## src/rtl/fifo_flex.sv

```systemverilog
// fifo_flex: single-clock valid/ready stream FIFO with arbitrary depth,
// occupancy count, almost-full/almost-empty flags and synchronous flush.
// First-word-fall-through: the head entry is visible on deq_data whenever
// deq_valid is high. All handshake outputs derive from registered state only.
module fifo_flex #(
  parameter int DATA_WIDTH = 8,
  parameter int DEPTH      = 12,
  parameter int AF_THRESH  = DEPTH - 2,
  parameter int AE_THRESH  = 2,
  localparam int CW        = $clog2(DEPTH + 1)
) (
  input  logic                  clk,
  input  logic                  reset,
  input  logic                  flush,
  input  logic                  enq_valid,
  input  logic [DATA_WIDTH-1:0] enq_data,
  output logic                  enq_ready,
  input  logic                  deq_ready,
  output logic [DATA_WIDTH-1:0] deq_data,
  output logic                  deq_valid,
  output logic [CW-1:0]         count,
  output logic                  almost_full,
  output logic                  almost_empty
);

  localparam int PW = (DEPTH > 1) ? $clog2(DEPTH) : 1;

  localparam logic [CW-1:0] COUNT_FULL = CW'(DEPTH);
  localparam logic [CW-1:0] AF_LEVEL   = CW'(AF_THRESH);
  localparam logic [CW-1:0] AE_LEVEL   = CW'(AE_THRESH);
  localparam logic [PW-1:0] PTR_LAST   = PW'(DEPTH - 1);

  logic [DATA_WIDTH-1:0] mem_q [DEPTH];

  logic [PW-1:0] wr_ptr_q, wr_ptr_d;
  logic [PW-1:0] rd_ptr_q, rd_ptr_d;
  logic [CW-1:0] count_q,  count_d;

  logic enq_fire;
  logic deq_fire;
  logic discard;

  // Handshake status and flags, purely from registered occupancy
  always_comb begin
    enq_ready    = (count_q != COUNT_FULL);
    deq_valid    = (count_q != '0);
    count        = count_q;
    almost_full  = (count_q >= AF_LEVEL);
    almost_empty = (count_q <= AE_LEVEL);
    deq_data     = mem_q[rd_ptr_q];
  end

  // Transfer qualification; reset and flush cancel any transfer this cycle
  always_comb begin
    discard  = reset || flush;
    enq_fire = enq_valid && enq_ready && !discard;
    deq_fire = deq_valid && deq_ready && !discard;
  end

  // Next-state pointers and occupancy; wrap is explicit at DEPTH-1 so any
  // depth works, not only powers of two
  always_comb begin
    wr_ptr_d = wr_ptr_q;
    rd_ptr_d = rd_ptr_q;
    count_d  = count_q;
    if (discard) begin
      wr_ptr_d = '0;
      rd_ptr_d = '0;
      count_d  = '0;
    end else begin
      if (enq_fire) begin
        wr_ptr_d = (wr_ptr_q == PTR_LAST) ? '0 : wr_ptr_q + PW'(1);
      end
      if (deq_fire) begin
        rd_ptr_d = (rd_ptr_q == PTR_LAST) ? '0 : rd_ptr_q + PW'(1);
      end
      unique case ({enq_fire, deq_fire})
        2'b10:   count_d = count_q + CW'(1);
        2'b01:   count_d = count_q - CW'(1);
        default: count_d = count_q;
      endcase
    end
  end

  // Pointer and count registers with synchronous active-high reset
  always_ff @(posedge clk) begin
    if (reset) begin
      wr_ptr_q <= '0;
      rd_ptr_q <= '0;
      count_q  <= '0;
    end else begin
      wr_ptr_q <= wr_ptr_d;
      rd_ptr_q <= rd_ptr_d;
      count_q  <= count_d;
    end
  end

  // Storage write; the array itself is never reset
  always_ff @(posedge clk) begin
    if (enq_fire) begin
      mem_q[wr_ptr_q] <= enq_data;
    end
  end

endmodule

```

## config.mk

```make
export PLATFORM = ihp-sg13g2
export DESIGN_NAME = fifo_flex
export DESIGN_NICKNAME = d
export VERILOG_FILES = /design/src/rtl/fifo_flex.sv
export SDC_FILE = /design/constraint.sdc
export NUM_CORES = 1
export LEC_CHECK = 0
export ABC_AREA = 1
export BUFFER_PORTS_ARGS = -buffer_cell sg13g2_buf_2
export CAP_MARGIN = 20
export CORE_ASPECT_RATIO = 1.5
export CORE_MARGIN = 18
export CORE_UTILIZATION = 60
export CTS_CLUSTER_DIAMETER = 150
export DETAILED_ROUTE_END_ITERATION = 10
export GPL_TIMING_DRIVEN = 1
export PLACE_DENSITY = 0.8
export SLEW_MARGIN = 10
export SYNTH_ARGS = -nofsm -noshare
export SYNTH_HDL_FRONTEND = slang
export SYNTH_SLANG_ARGS = --single-unit
```

## constraint.sdc

```tcl
create_clock -name clk -period 1.18 [get_ports clk]
set_input_delay 0.059 -clock clk [delete_from_list [all_inputs] [get_ports clk]]
set_output_delay 0.059 -clock clk [all_outputs]
set_load 0.02 [all_outputs]
```

## ihp-sg13g2_excerpts/config.mk

```make
# From ihp-sg13g2/config.mk (excerpt)
# A value set with ?= is a default, which the design's own settings replace.
export DONT_USE_CELLS += \
sg13g2_lgcp_1 \
sg13g2_sighold \
sg13g2_slgcp_1 \
sg13g2_dfrbp_2
export CORE_MARGIN ?= 17.5
export PLACE_DENSITY ?= 0.65
export MIN_ROUTING_LAYER    ?= Metal2
export MAX_ROUTING_LAYER    ?= Metal5
```

## ihp-sg13g2_excerpts/tech.lef

```lef
# From ihp-sg13g2/lef/sg13g2_tech.lef (excerpt)
LAYER Metal1
  TYPE ROUTING ;
  DIRECTION HORIZONTAL ;
  PITCH 0.42 ;
  WIDTH 0.16 ;
END Metal1
LAYER Metal2
  TYPE ROUTING ;
  DIRECTION VERTICAL ;
  PITCH 0.48 ;
  WIDTH 0.20 ;
END Metal2
LAYER Metal3
  TYPE ROUTING ;
  DIRECTION HORIZONTAL ;
  PITCH 0.42 ;
  WIDTH 0.20 ;
END Metal3
LAYER Metal4
  TYPE ROUTING ;
  DIRECTION VERTICAL ;
  PITCH 0.48 ;
  WIDTH 0.20 ;
END Metal4
LAYER Metal5
  TYPE ROUTING ;
  DIRECTION HORIZONTAL ;
  PITCH 0.42 ;
  WIDTH 0.20 ;
END Metal5
# From ihp-sg13g2/lef/sg13g2_stdcell.lef (excerpt)
SITE CoreSite
  CLASS CORE ;
  SIZE 0.48 BY 3.78 ;
END CoreSite
```

## ihp-sg13g2_excerpts/setRC.tcl

```tcl
# From ihp-sg13g2/setRC.tcl (excerpt)
# kohm/um and pF/um, for estimates until the routed wires are extracted.
set_layer_rc -layer Metal2 -resistance 2.53519E-03 -capacitance 1.69121E-04
set_layer_rc -layer Metal3 -resistance 1.54329E-03 -capacitance 1.82832E-04
set_layer_rc -layer Metal4 -resistance 6.31424E-04 -capacitance 1.66454E-04
set_layer_rc -layer Metal5 -resistance 6.84051E-04 -capacitance 8.57431E-05
set_wire_rc -signal -resistance 2.07259E-03 -capacitance 1.73072E-04
set_wire_rc -clock -resistance 2.48603E-03 -capacitance 1.44812E-04
```

## ihp-sg13g2_excerpts/cells.lib

```liberty
/* Excerpt of the cell library that the flow read, with its values unchanged. Cells: for some kinds
   of gate, the type with the most instances after synthesis of run 1. Some cells of the worst setup
   path after layout of run 1 are included. Delay tables are given for some arcs of that path. The
   other tables are samples, cut to their first index points. Other cells, attributes and tables are
   omitted. */
/* ihp-sg13g2/lib/sg13g2_stdcell_typ_1p20V_25C.lib */
library (sg13g2_stdcell_typ_1p20V_25C) {
  delay_model : table_lookup;
  capacitive_load_unit (1,pf);
  leakage_power_unit : "1pW";
  time_unit : "1ns";
  voltage_unit : "1V";
  input_threshold_pct_fall : 50;
  input_threshold_pct_rise : 50;
  nom_temperature : 25;
  nom_voltage : 1.2;
  output_threshold_pct_fall : 50;
  output_threshold_pct_rise : 50;
  slew_lower_threshold_pct_fall : 20;
  slew_lower_threshold_pct_rise : 20;
  slew_upper_threshold_pct_fall : 80;
  slew_upper_threshold_pct_rise : 80;
  operating_conditions (sg13g2_stdcell_typ_1p20V_25C) {
    process : 1;
    temperature : 25;
    voltage : 1.2;
  }
  lu_table_template (TIMING_DELAY_7x7ds1) {
    variable_1 : input_net_transition;
    variable_2 : total_output_net_capacitance;
  }
  power_lut_template (passive_POWER_7x1ds1) {
    variable_1 : input_transition_time;
  }
  cell (sg13g2_a21oi_1) {
    area : 9.072;
    cell_leakage_power : 114.477;
    pin (Y) {
      direction : "output";
      function : "!((A1*A2)+B1)";
    }
    pin (A1) {
      direction : "input";
      capacitance : 0.00301392;
      rise_capacitance : 0.00298592;
      fall_capacitance : 0.00304192;
    }
    pin (A2) {
      direction : "input";
      capacitance : 0.00304949;
      rise_capacitance : 0.00309582;
      fall_capacitance : 0.00300316;
    }
    pin (B1) {
      direction : "input";
      capacitance : 0.00287829;
      rise_capacitance : 0.0029488;
      fall_capacitance : 0.00280779;
    }
  }
  cell (sg13g2_dfrbpq_1) {
    area : 48.9888;
    cell_leakage_power : 510.516;
    pin (Q) {
      direction : "output";
      function : "IQ";
    }
    pin (CLK) {
      direction : "input";
      capacitance : 0.00276968;
      rise_capacitance : 0.00296935;
      fall_capacitance : 0.00253673;
      internal_power () {
        rise_power (passive_POWER_7x1ds1) {
          index_1 ("0.0186, 0.0966");
          values ( \
            "0.0110468, 0.0106605" \
          );
        }
      }
    }
    pin (D) {
      direction : "input";
      capacitance : 0.00141962;
      rise_capacitance : 0.00140953;
      fall_capacitance : 0.00142972;
    }
    pin (RESET_B) {
      direction : "input";
      capacitance : 0.00508666;
      rise_capacitance : 0.00509659;
      fall_capacitance : 0.00507838;
    }
    ff (IQ,IQN) {
      clear : "RESET_B'";
      clocked_on : "CLK";
      next_state : "D";
    }
  }
  cell (sg13g2_dfrbpq_2) {
    area : 50.8032;
    pin (Q) {
      direction : "output";
      function : "IQ";
      timing () {
        related_pin : "CLK";
        timing_sense : non_unate;
        timing_type : rising_edge;
        cell_fall (TIMING_DELAY_7x7ds1) {
          index_1 ("0.0186, 0.0966, 0.174, 0.3294, 0.6408, 1.263, 2.5074");
          index_2 ("0.001, 0.0468, 0.078, 0.1296, 0.216, 0.36, 0.6");
          values ( \
            "0.166796, 0.229169, 0.264228, 0.321604, 0.417295, 0.576601, 0.841756", \
            "0.204373, 0.266674, 0.301771, 0.359087, 0.454836, 0.614001, 0.879566", \
            "0.229688, 0.291984, 0.327085, 0.384473, 0.480137, 0.639458, 0.904642", \
            "0.266348, 0.328652, 0.363775, 0.42114, 0.516847, 0.676008, 0.941281", \
            "0.317347, 0.379652, 0.414753, 0.472102, 0.567793, 0.727, 0.992259", \
            "0.386113, 0.448498, 0.483598, 0.540978, 0.636648, 0.795895, 1.06114", \
            "0.47277, 0.535037, 0.570129, 0.627507, 0.723248, 0.882508, 1.14765" \
          );
        }
      }
    }
    pin (CLK) {
      direction : "input";
      capacitance : 0.00277906;
      rise_capacitance : 0.00297907;
      fall_capacitance : 0.00254571;
    }
    pin (D) {
      direction : "input";
      capacitance : 0.00142328;
      rise_capacitance : 0.00141333;
      fall_capacitance : 0.00143324;
    }
    pin (RESET_B) {
      direction : "input";
      capacitance : 0.00513072;
      rise_capacitance : 0.00514108;
      fall_capacitance : 0.00512209;
    }
    ff (IQ,IQN) {
      clear : "RESET_B'";
      clocked_on : "CLK";
      next_state : "D";
    }
  }
  cell (sg13g2_inv_1) {
    area : 5.4432;
    cell_leakage_power : 63.0032;
    pin (Y) {
      direction : "output";
      function : "!(A)";
    }
    pin (A) {
      direction : "input";
      capacitance : 0.00286745;
      rise_capacitance : 0.0029192;
      fall_capacitance : 0.00281571;
    }
  }
  cell (sg13g2_inv_4) {
    area : 10.8864;
    pin (Y) {
      direction : "output";
      function : "!(A)";
      timing () {
        related_pin : "A";
        timing_sense : negative_unate;
        timing_type : combinational;
        cell_rise (TIMING_DELAY_7x7ds1) {
          index_1 ("0.0186, 0.0966, 0.174, 0.3294, 0.6408, 1.263, 2.5074");
          index_2 ("0.001, 0.0936, 0.156, 0.2592, 0.432, 0.72, 1.2");
          values ( \
            "0.01671, 0.0844096, 0.127816, 0.19952, 0.319393, 0.519524, 0.852236", \
            "0.031066, 0.126824, 0.17191, 0.243966, 0.363921, 0.563875, 0.897199", \
            "0.0379709, 0.16034, 0.210845, 0.285806, 0.406411, 0.6062, 0.939507", \
            "0.0459545, 0.212193, 0.275806, 0.363018, 0.491678, 0.694287, 1.02737", \
            "0.0547583, 0.287164, 0.373185, 0.487323, 0.642389, 0.864387, 1.20605", \
            "0.0626853, 0.384039, 0.507319, 0.662527, 0.868879, 1.14411, 1.53181", \
            "0.0663318, 0.503964, 0.678712, 0.903827, 1.19042, 1.56368, 2.05668" \
          );
        }
      }
    }
    pin (A) {
      direction : "input";
      capacitance : 0.0112211;
      rise_capacitance : 0.0114223;
      fall_capacitance : 0.0110198;
    }
  }
  cell (sg13g2_nand2_1) {
    area : 7.2576;
    cell_leakage_power : 81.2456;
    pin (Y) {
      direction : "output";
      function : "!(A*B)";
    }
    pin (A) {
      direction : "input";
      capacitance : 0.00288593;
      rise_capacitance : 0.00292764;
      fall_capacitance : 0.00284422;
    }
    pin (B) {
      direction : "input";
      capacitance : 0.00297812;
      rise_capacitance : 0.00309603;
      fall_capacitance : 0.0028602;
    }
  }
  cell (sg13g2_o21ai_1) {
    area : 9.072;
    cell_leakage_power : 126.64;
    pin (Y) {
      direction : "output";
      function : "!((A1+A2)*B1)";
    }
    pin (A1) {
      direction : "input";
      capacitance : 0.00337155;
      rise_capacitance : 0.00346418;
      fall_capacitance : 0.00327892;
    }
    pin (A2) {
      direction : "input";
      capacitance : 0.0033406;
      rise_capacitance : 0.00352754;
      fall_capacitance : 0.00315366;
    }
    pin (B1) {
      direction : "input";
      capacitance : 0.00320963;
      rise_capacitance : 0.00329962;
      fall_capacitance : 0.00311964;
    }
  }
}
```

## The excerpt's cells in the synthesized netlist of run 1

Cells by type:

| cell type | count | area of all instances (µm²) |
|---|---|---|
| o21ai_1 | 142 | 1288.2 |
| nand2_1 | 123 | 892.7 |
| dfrbpq_1 | 112 | 5486.7 |
| inv_1 | 52 | 283.0 |
| a21oi_1 | 47 | 426.4 |
| other types (20) | 136 | 1511.3 |
| all cells | 612 | 9888.4 |

## Worst setup path after layout of run 1, arc by arc

With extracted wires. A load is pins plus wire; the timer also models wire resistance, so a delay can differ from the table's value at that load.

- Path type: reg2out
- Launch clock arrival: 0.3002 ns

Arcs:

| cell type | pins | transitions | input wire delay (ns) | input transition (ns) | load capacitance (pF) | arc delay (ns) | arrival at the output (ns) |
|---|---|---|---|---|---|---|---|
| dfrbpq_2 | CLK->Q | rise->fall | 0.0000 | 0.0294 | 0.0367 | 0.2201 | 0.5204 |
| buf_2 | A->X | fall->fall | 0.0006 | 0.0690 | 0.0154 | 0.1040 | 0.6250 |
| inv_4 | A->Y | fall->rise | 0.0002 | 0.0368 | 0.0469 | 0.0565 | 0.6816 |
| buf_1 | A->X | rise->rise | 0.0003 | 0.0566 | 0.0039 | 0.0744 | 0.7563 |
| nand2_1 | A->Y | rise->fall | 0.0000 | 0.0270 | 0.0043 | 0.0467 | 0.8031 |
| nand3_1 | A->Y | fall->rise | 0.0000 | 0.0376 | 0.0036 | 0.0394 | 0.8425 |
| nand3_1 | A->Y | rise->fall | 0.0000 | 0.0395 | 0.0091 | 0.1008 | 0.9434 |
| o21ai_1 | B1->Y | fall->rise | 0.0001 | 0.1039 | 0.0079 | 0.0818 | 1.0253 |
| nor2_2 | B->Y | rise->fall | 0.0001 | 0.1168 | 0.0114 | 0.0655 | 1.0909 |
| a21oi_2 | B1->Y | fall->rise | 0.0002 | 0.0591 | 0.0230 | 0.1215 | 1.2126 |
| buf_8 | A->X | rise->rise | 0.0008 | 0.1248 | 0.0231 | 0.1114 | 1.3248 |

- Data arrival time: 1.3252 ns
- Data required time: 1.1210 ns
- Path slack: -0.2042 ns

==> results_dict.tcl, run 1 <==
set metrics [dict create \
    drv_fanout 1 \
    dp_hpwl_um 14100 \
    yosysWarnings 1 \
    fin_crit_sh 1.17 \
    ir_worst_vdd_mv 9.75 \
    p_leak_uw 0.313 \
    finalSetupViolCount 8 \
    critPathBufInv 4 \
    core_area_sq_um 16100 \
    cpMaxStageDelayCell "dfrbpq_2" \
    preCtsSetupSlack_ps -57.6 \
    postPlaceCellArea_sq_um 11100 \
    nNetsFinal 840 \
    route.metal3.wl_um 7250 \
    clockRootBuffer "buf_8" \
    crit_fanout 7 \
    worstMarginPinSlew_ps 262 \
    rsz0062_at_grt "yes" \
    dr_wl_metal4_um 1400 \
    numCtsBuffers 17 \
    worstHoldPathType "input port to register" \
    crit_path_end_kind "primary output" \
    place_congestion 0.483 \
    critPathTopFamily "buffers and inverters" \
    setup_slack_ps -204 \
    cap_violations 0 \
    die_area_sq_um 27200 \
    status "finished, violations left" \
    synth_top_area_cell "dfrbpq_1" \
    grt_pass1_vias 4631 \
    synthFlopType "dfrbpq_1" \
    synth_most_common_cell "o21ai_1" \
    holdPathStages 3 \
    die_h_um 193 \
    cts_tree "done" \
    pin_count 29 \
    syn_inst 612 \
    slew_viol_final 0 \
    layout_min_cycle_time_ps 1380 \
    relSlewSlack 0.895 \
    drcViolationCount 0 \
    track_usage 0.0978 \
    filler_cell_count 629 \
    cp-start-kind "register" \
    metal2Wirelength_um 10700 \
    yosysUniqueCellTypes 25 \
    vias 4819 \
    final_area_sq_um 12700 \
    syn-cell-area_sq_um 9890 \
    wl_per_cell_um 23.0 \
    grt_antenna_before_repair 0 \
    grt_overflow 0 \
    skew_ps 9.45 \
    tap_cells 0 \
    drtIter0Drc 296 \
    grt_first_pass_wirelength_um 29600 \
    power.density_nw_per_um2 705 \
    grt_max_degree 17 \
    cp.required_ps 1120 \
    crit_cells 10 \
    die_x_um 141 \
    critPathArrivalTime_ps 1330 \
    drive_gt1_frac 0.187 \
    fmax_ghz 0.722 \
    clk_latency_ps 300 \
    port_buffers 28 \
    clkTransAtPathRegs_ps 30 \
    synth_seq_cells 112 \
    violations "fanout limit, setup timing" \
    diodes 0 \
    areaGrowthSynthToFinish_pct 28.6 \
    drtPass1Iterations 5 \
    cts_buffer_depth 2 \
    initial_core_util 0.613 \
    htreeDepth 4 \
    crit_chain "buf_2, inv_4, buf_1, nand2_1, nand3_1, nand3_1, o21ai_1, nor2_2, a21oi_2, buf_8" \
    cpMostUsedCell "nand3_1" \
    routed_wl_um 19300 \
    row_count 41 \
    hold_viol 0 \
    crit_type "register to primary output" \
    synthTopCellsByCount "o21ai_1 (142), nand2_1 (123), dfrbpq_1 (112)" \
    final_antenna_net_count 0 \
    synth_area_leaders "dfrbpq_1 (55%), o21ai_1 (13%), nand2_1 (9.0%), a21oi_1 (4.3%), inv_1 (2.9%)" \
    yosysTopAreaCellShare 0.555 \
    max_stage_delay_ps 220 \
    routed_via_density 5.74 \
    seq_area_frac_synth 0.555 \
    syn_avg_cell_area_sq_um 16.2 \
    ff2ff_path_depth 12 \
    clock_sinks 112 \
]
## cell usage in the layout, fill, tap and decap left out, drive strengths merged, types with 2 or more instances in the layout
cell	instances
mux2	12
nor2	18
tiehi	112
xnor2	4
buf	155
nor3	8
inv	52
nand2b	7
a22oi	2
a21oi	48
nand3	20
nand2	142
nor2b	2
o21ai	142
dfrbpq	112
## registers in the layout, indices dropped and copies added (netlist names), named ones only
signal	flops
rd_ptr_q	4
mem_q	96
count	4
wr_ptr_q	4
## final timing paths
| check | startpoint | end | slack [ps] |
|---|---|---|---|
| worst min-delay path | enq_data[0] | mem_q[11][0]$_DFFE_PP_ | 30 |
| worst min register to register | mem_q[5][1]$_DFFE_PP_ | mem_q[5][1]$_DFFE_PP_ | 290 |
| worst max-delay path | register | deq_data[7] | -200 |
| worst max register to register | count[2]$_SDFFE_PP0P_ | count[3]$_SDFFE_PP0P_ | 20 |
## metrics by stage
stage | hold WS, ps | power (uW) | instances | TNS, ps | util
floorplan | 192 | 5570 | 723 | 0 | -
global placement | 276 | 5690 | 781 | 0 | 0.690
detailed placement | 279 | 5700 | 781 | -225 | 0.690
CTS | 4.91 | 8950 | 819 | -1550 | 0.756
global route | 19.7 | 9190 | 840 | -2590 | 0.788
finish | 33.5 | 8960 | 840 | -1290 | 0.788
## what timing repair did
| action | in CTS | in global routing |
|---|---|---|
| endpoints found under the hold margin | 0 | 2 |
| setup buffers | 6 | 20 |
| resized for setup | 27 | 52 |
| pin swaps | 7 | 32 |
| endpoints found under the setup margin | 16 | 97 |
| hold buffers | 0 | 1 |
## cells by family after synthesis
logic type,share of synthesized area
AOI/OAI and AO/OA,0.180
xor gates and xnor gates,0.00587
buffers and inverters,0.0741
DFF,0.555
muxes,0.0220
other,0.000734
and+or+nand+nor,0.163
## tightest hold or removal path: cells and delay by family
kind,cells,cell delay [ps]
compound gates,1,80
buf+inv,2,160
## routing by layer
layer,vias up,part of all wire,track usage
Metal1,2458,-,-
Metal2,2158,0.55,0.269
Metal3,203,0.38,0.130
Metal4,0,0.073,0.0109
Metal5,-,0,0
## final cells by class
cell class / count / area [sq um] / area share
clock buffer: 32 / 858 / 0.0675
inverter: 52 / 301 / 0.0237
multi-input combinational: 408 / 3770 / 0.296
sequential: 112 / 5500 / 0.432
tie: 112 / 813 / 0.0639
timing repair buffer: 124 / 1480 / 0.116
## report_power, final
| group | internal [uW] | switching (uW) |
|---|---|---|
| logic | 168 | 277 |
| clock network | 2170 | 1060 |
| registers | 5250 | 31.7 |
| total | 7590 | 1370 |
No activity file was read; power rests on OpenSTA's default activity.
==> run 2, diff against run 1 <==
MAX_ROUTING_LAYER = Metal4   (was unset)
PLACE_DENSITY = 0.82   (was 0.8)
==> results_dict.tcl, run 2 (same netlist as run 1, synthesis figures left out) <==
set metrics [dict create \
    preCtsSetupSlack_ps -27.9 \
    clock_sinks 112 \
    routed_via_density 6.07 \
    fin_crit_sh 1.24 \
    ir_worst_vdd_mv 11.9 \
    crit_chain "buf_2, a21oi_1, o21ai_1, nand3_1, o21ai_1, nor2_1, a21oi_2, buf_8" \
    crit_end "deq_data[2]" \
    crit_path_end_kind "primary output" \
    numCtsBuffers 17 \
    drive_gt1_frac 0.218 \
    vias 5173 \
    grt_overflow 0 \
    diodes 0 \
    row_count 41 \
    areaGrowthSynthToFinish_pct 32.4 \
    p_leak_uw 0.305 \
    cts_tree "done" \
    status "finished, violations left" \
    nNetsFinal 852 \
    cpMaxStageDelayCell "dfrbpq_2" \
    drtIter0Drc 487 \
    wl_per_cell_um 26.0 \
    worstReg2RegStart "count[2]$_SDFFE_PP0P_" \
    place_congestion 0.605 \
    critPathArrivalTime_ps 1410 \
    violations "fanout limit, setup timing" \
    finalSetupViolCount 45 \
    initial_core_util 0.613 \
    worstHoldPathType "input port to register" \
    route.metal3.wl_um 7790 \
    cp-start-kind "register" \
    metal2Wirelength_um 12200 \
    ff2ff_path_depth 13 \
    dr_wl_metal4_um 2120 \
    drtPass1Iterations 5 \
    grt_first_pass_wirelength_um 31200 \
    power.density_nw_per_um2 691 \
    grt_max_degree 17 \
    track_usage 0.144 \
    dp_hpwl_um 14100 \
    relSlewSlack 0.906 \
    routed_wl_um 22100 \
    slew_viol_final 0 \
    layout_commonest_cell "o21ai_1" \
    htreeDepth 4 \
    pin_count 29 \
    cap_violations 0 \
    largest-register "mem_q" \
    fmax_ghz 0.681 \
    hold_viol 0 \
    clockRootBuffer "buf_8" \
    max_stage_delay_ps 270 \
    worstMarginPinSlew_ps 237 \
    largest_reg_flops 96 \
    crit_fanout 6 \
    r2r_setup_slack_ps -60 \
    die_x_um 141 \
    port_buffers 28 \
    layout_min_cycle_time_ps 1470 \
    setup_slack_ps -288 \
    drcViolationCount 0 \
    clk_latency_ps 310 \
    cts_buffer_depth 2 \
    clkTransAtPathRegs_ps 30 \
    reg2reg_to "mem_q[7][1]$_DFFE_PP_" \
    tap_cells 0 \
    timing.hold.ws_ps 37.0 \
    grt_antenna_before_repair 0 \
    cpMostUsedCell "o21ai_1" \
    die_area_sq_um 27200 \
    filler_cell_count 553 \
    crit_type "register to primary output" \
    cp.required_ps 1120 \
    die_h_um 193 \
    rsz0062_at_grt "yes" \
    grt_pass1_vias 4731 \
    final_antenna_net_count 0 \
    skew_ps 18.8 \
    core_area_sq_um 16100 \
    fin_tns_setup_ps -2170 \
    drv_fanout 1 \
    final_cell_mix "o21ai_1 (142), tiehi (112), nand2_1 (106), dfrbpq_1 (106), buf_1 (58)" \
]
-- run 2: cell count changes in the layout (fill, tap and decap cells not counted), moves of 3 or more --
cell and delta:
nand2_1 -12, a21oi_2 +4, nand2_2 +12, buf_2 -6, buf_8 +21, buf_16 -3
a21oi_1 -4
-- run 2: cell type report --
| type | instances | area (sq um) | share of cell area |
|---|---|---|---|
| clock buffers | 32 | 858 | 0.0656 |
| inverters | 52 | 298 | 0.0227 |
| multi-input cells | 408 | 3840 | 0.293 |
| flip-flops and latches | 112 | 5500 | 0.420 |
| tie cells | 112 | 813 | 0.0621 |
| repair buffers | 136 | 1790 | 0.137 |
-- run 2: layer usage --
| layer | share of wire | GRT usage | up-vias |
|---|---|---|---|
| Metal5 | 0 | - | - |
| Metal2 | 0.55 | 0.291 | 2400 |
| Metal1 | - | - | 2472 |
| Metal4 | 0.096 | 0.0176 | 0 |
| Metal3 | 0.35 | 0.127 | 301 |
-- run 2: how the worst min path moves through the flow --
stage	endpoint	from	cells after the start	slack [ps]
after floorplan	mem_q[8][0]$_DFFE_PP_	enq_data[0]	2	190
after global placement	mem_q[5][2]$_DFFE_PP_	mem_q[5][2]$_DFFE_PP_	2	280
after detailed placement	mem_q[5][0]$_DFFE_PP_	mem_q[5][0]$_DFFE_PP_	2	280
after CTS	mem_q[10][0]$_DFFE_PP_	enq_data[0]	3	10
after global routing	mem_q[8][4]$_DFFE_PP_	enq_data[4]	3	10
final	mem_q[11][0]$_DFFE_PP_	enq_data[0]	3	40
-- run 2: where the power goes --
part	switching, uW	internal [uW]
clock network	1120	2170
logic	286	183
registers	40.0	5250
-- run 2: stage by stage --
step / util / instances / total power (uW) / area (sq um)
2_1_floorplan: - / 723 / 5570 / 10700
3_3_place_gp: 0.689 / 782 / 5680 / 11100
3_5_place_dp: 0.689 / 782 / 5700 / 11100
4_1_cts: 0.770 / 823 / 8990 / 12400
5_1_grt: 0.811 / 852 / 9230 / 13100
6_report: 0.811 / 852 / 9050 / 13100
-- run 2: what timing repair did --
item / in CTS / in global routing
endpoints found under the hold margin: 0 / 1
pin swaps: 15 / 17
endpoints found under the setup margin: 51 / 103
hold buffers: 0 / 1
setup buffers: 9 / 28
gates resized for setup: 69 / 71
-- run 2: worst max-delay path, delay by kind of cell (launching register included) --
kind	cells	cell delay, ps
flip-flops	1	270
AND/OR/NAND/NOR	2	250
AO/OA/AOI/OAI	4	360
buffers and inverters	2	230
==> run 3, diff against run 2 <==
SKIP_CTS_REPAIR_TIMING = 1   (was unset)
SKIP_LAST_GASP = 1   (was unset)
SLEW_MARGIN = 20   (was 10)
==> results_dict.tcl, run 3 (same netlist as run 1, synthesis figures left out) <==
set metrics [dict create \
    status "finished, violations left" \
    violations "fanout limit, setup timing" \
    slew_viol_final 0 \
    drcViolationCount 0 \
    htreeDepth 4 \
    die_area_sq_um 27200 \
    drtIter0Drc 458 \
    multi_input_area_sq_um 3820 \
    skew_ps 5.27 \
    clock_sinks 112 \
    row_count 41 \
    routed_wl_um 21000 \
    cp.required_ps 1120 \
    dr_wl_metal4_um 1720 \
    drtPass1Iterations 5 \
    seqPwrFrac 0.587 \
    worstHoldPathType "input port to register" \
    numCtsBuffers 17 \
    netSwitchingPower_uw 1420 \
    grt_first_pass_wirelength_um 29500 \
    p_clk_frac 0.363 \
    layout_min_cycle_time_ps 1400 \
    grt_pass1_vias 4595 \
    critPathArrivalTime_ps 1340 \
    final_area_sq_um 13000 \
    cpMaxStageDelayCell "dfrbpq_2" \
    layout_commonest_cell "o21ai_1" \
    largest-register "mem_q" \
    power.density_nw_per_um2 695 \
    clockRootBuffer "buf_8" \
    initial_core_util 0.613 \
    largest_reg_flops 96 \
    fin_crit_sh 1.19 \
    finalSetupViolCount 34 \
    diodes 0 \
    tap_cells 0 \
    grt_overflow 0 \
    clk_latency_ps 300 \
    intPower_uw 7590 \
    port_buffers 28 \
    wl_per_cell_um 24.9 \
    p_leak_uw 0.311 \
    core_area_sq_um 16100 \
    track_usage 0.135 \
    nNetsFinal 843 \
    cp-start-kind "register" \
    place_congestion 0.605 \
    pin_count 29 \
    routed_via_density 5.98 \
    final_antenna_net_count 0 \
    relSlewSlack 0.904 \
    hold_viol 0 \
    cap_violations 0 \
    fmax_ghz 0.713 \
    combPwrFrac 0.050 \
    rsz0062_at_grt "yes" \
    cts_tree "done" \
    p_sw_frac 0.158 \
    crit_chain "buf_8, mux2_1, o21ai_1, a21oi_1, a21oi_2, a22oi_1, buf_2" \
    areaGrowthSynthToFinish_pct 31.1 \
    regArea_sq_um 5500 \
    grt_antenna_before_repair 0 \
    die_h_um 193 \
    route.metal3.wl_um 7480 \
    drv_fanout 1 \
    crit_fanout 7 \
    die_x_um 141 \
    timing.hold.ws_ps 21.7 \
    final_cell_mix "o21ai_1 (142), tiehi (112), nand2_1 (108)" \
    dp_hpwl_um 14100 \
    setup_slack_ps -222 \
    worstMarginPinSlew_ps 240 \
    postPlaceCellArea_sq_um 11100 \
    p_total_uw 9020 \
    filler_cell_count 567 \
    vias 5039 \
    grt_max_degree 17 \
    crit_path_end_kind "primary output" \
    crit_type "register to primary output" \
    cts_buffer_depth 2 \
    metal2Wirelength_um 11800 \
    drive_gt1_frac 0.208 \
    ir_worst_vdd_mv 11.5 \
    max_stage_delay_ps 270 \
    clkTransAtPathRegs_ps 30 \
]
[run 3: final timing paths]
path / slack, ps / cells after the start / startpoint / end
worst max-delay path: -220 / 7 / register / deq_data[6]
worst min-delay path: 20 / 3 / enq_data[7] / mem_q[7][7]$_DFFE_PP_
worst max register to register: -70 / 9 / count[2]$_SDFFE_PP0P_ / mem_q[1][7]$_DFFE_PP_
worst min register to register: 290 / 2 / mem_q[0][0]$_DFFE_PP_ / mem_q[0][0]$_DFFE_PP_
[run 3: critical path: cells and delay by family, from the launching register on]
kind | cells | cell delay [ps]
muxes | 1 | 180
DFF | 1 | 270
buffers and inverters | 2 | 240
AOI/OAI and AO/OA | 4 | 350
[run 3: layer usage]
layer | track usage | share of wire | vias to the layer above
Metal1 | - | - | 2455
Metal2 | 0.267 | 0.56 | 2339
Metal3 | 0.125 | 0.36 | 245
Metal4 | 0.0147 | 0.082 | 0
Metal5 | - | 0 | -
[run 3: stage by stage]
| stage | setup TNS (ps) | setup WS [ps] | instances | util |
|---|---|---|---|---|
| final | -1920 | -222 | 843 | 0.803 |
| after CTS | -2920 | -311 | 814 | 0.742 |
| after floorplan | 0 | 2.60 | 723 | - |
| after global placement | 0 | 14.9 | 782 | 0.689 |
| after detailed placement | -151 | -27.9 | 782 | 0.689 |
| after global routing | -7510 | -324 | 843 | 0.803 |
[run 3: cell type report]
type                       count  share of cell area
clock buffer                  32              0.0662
inverter                      52              0.0232
multi-input combinational    408               0.294
timing repair buffer         127               0.130
tie                          112              0.0627
sequential                   112               0.424
[run 3: power groups by stage]
stage / logic (uW) / clock network [uW] / registers, uW
4_1_cts: 372 / 3290 / 5280
2_1_floorplan: 250 / 0 / 5320
5_1_grt: 501 / 3430 / 5290
3_5_place_dp: 367 / 0 / 5330
6_report: 455 / 3270 / 5290
3_3_place_gp: 358 / 0 / 5330
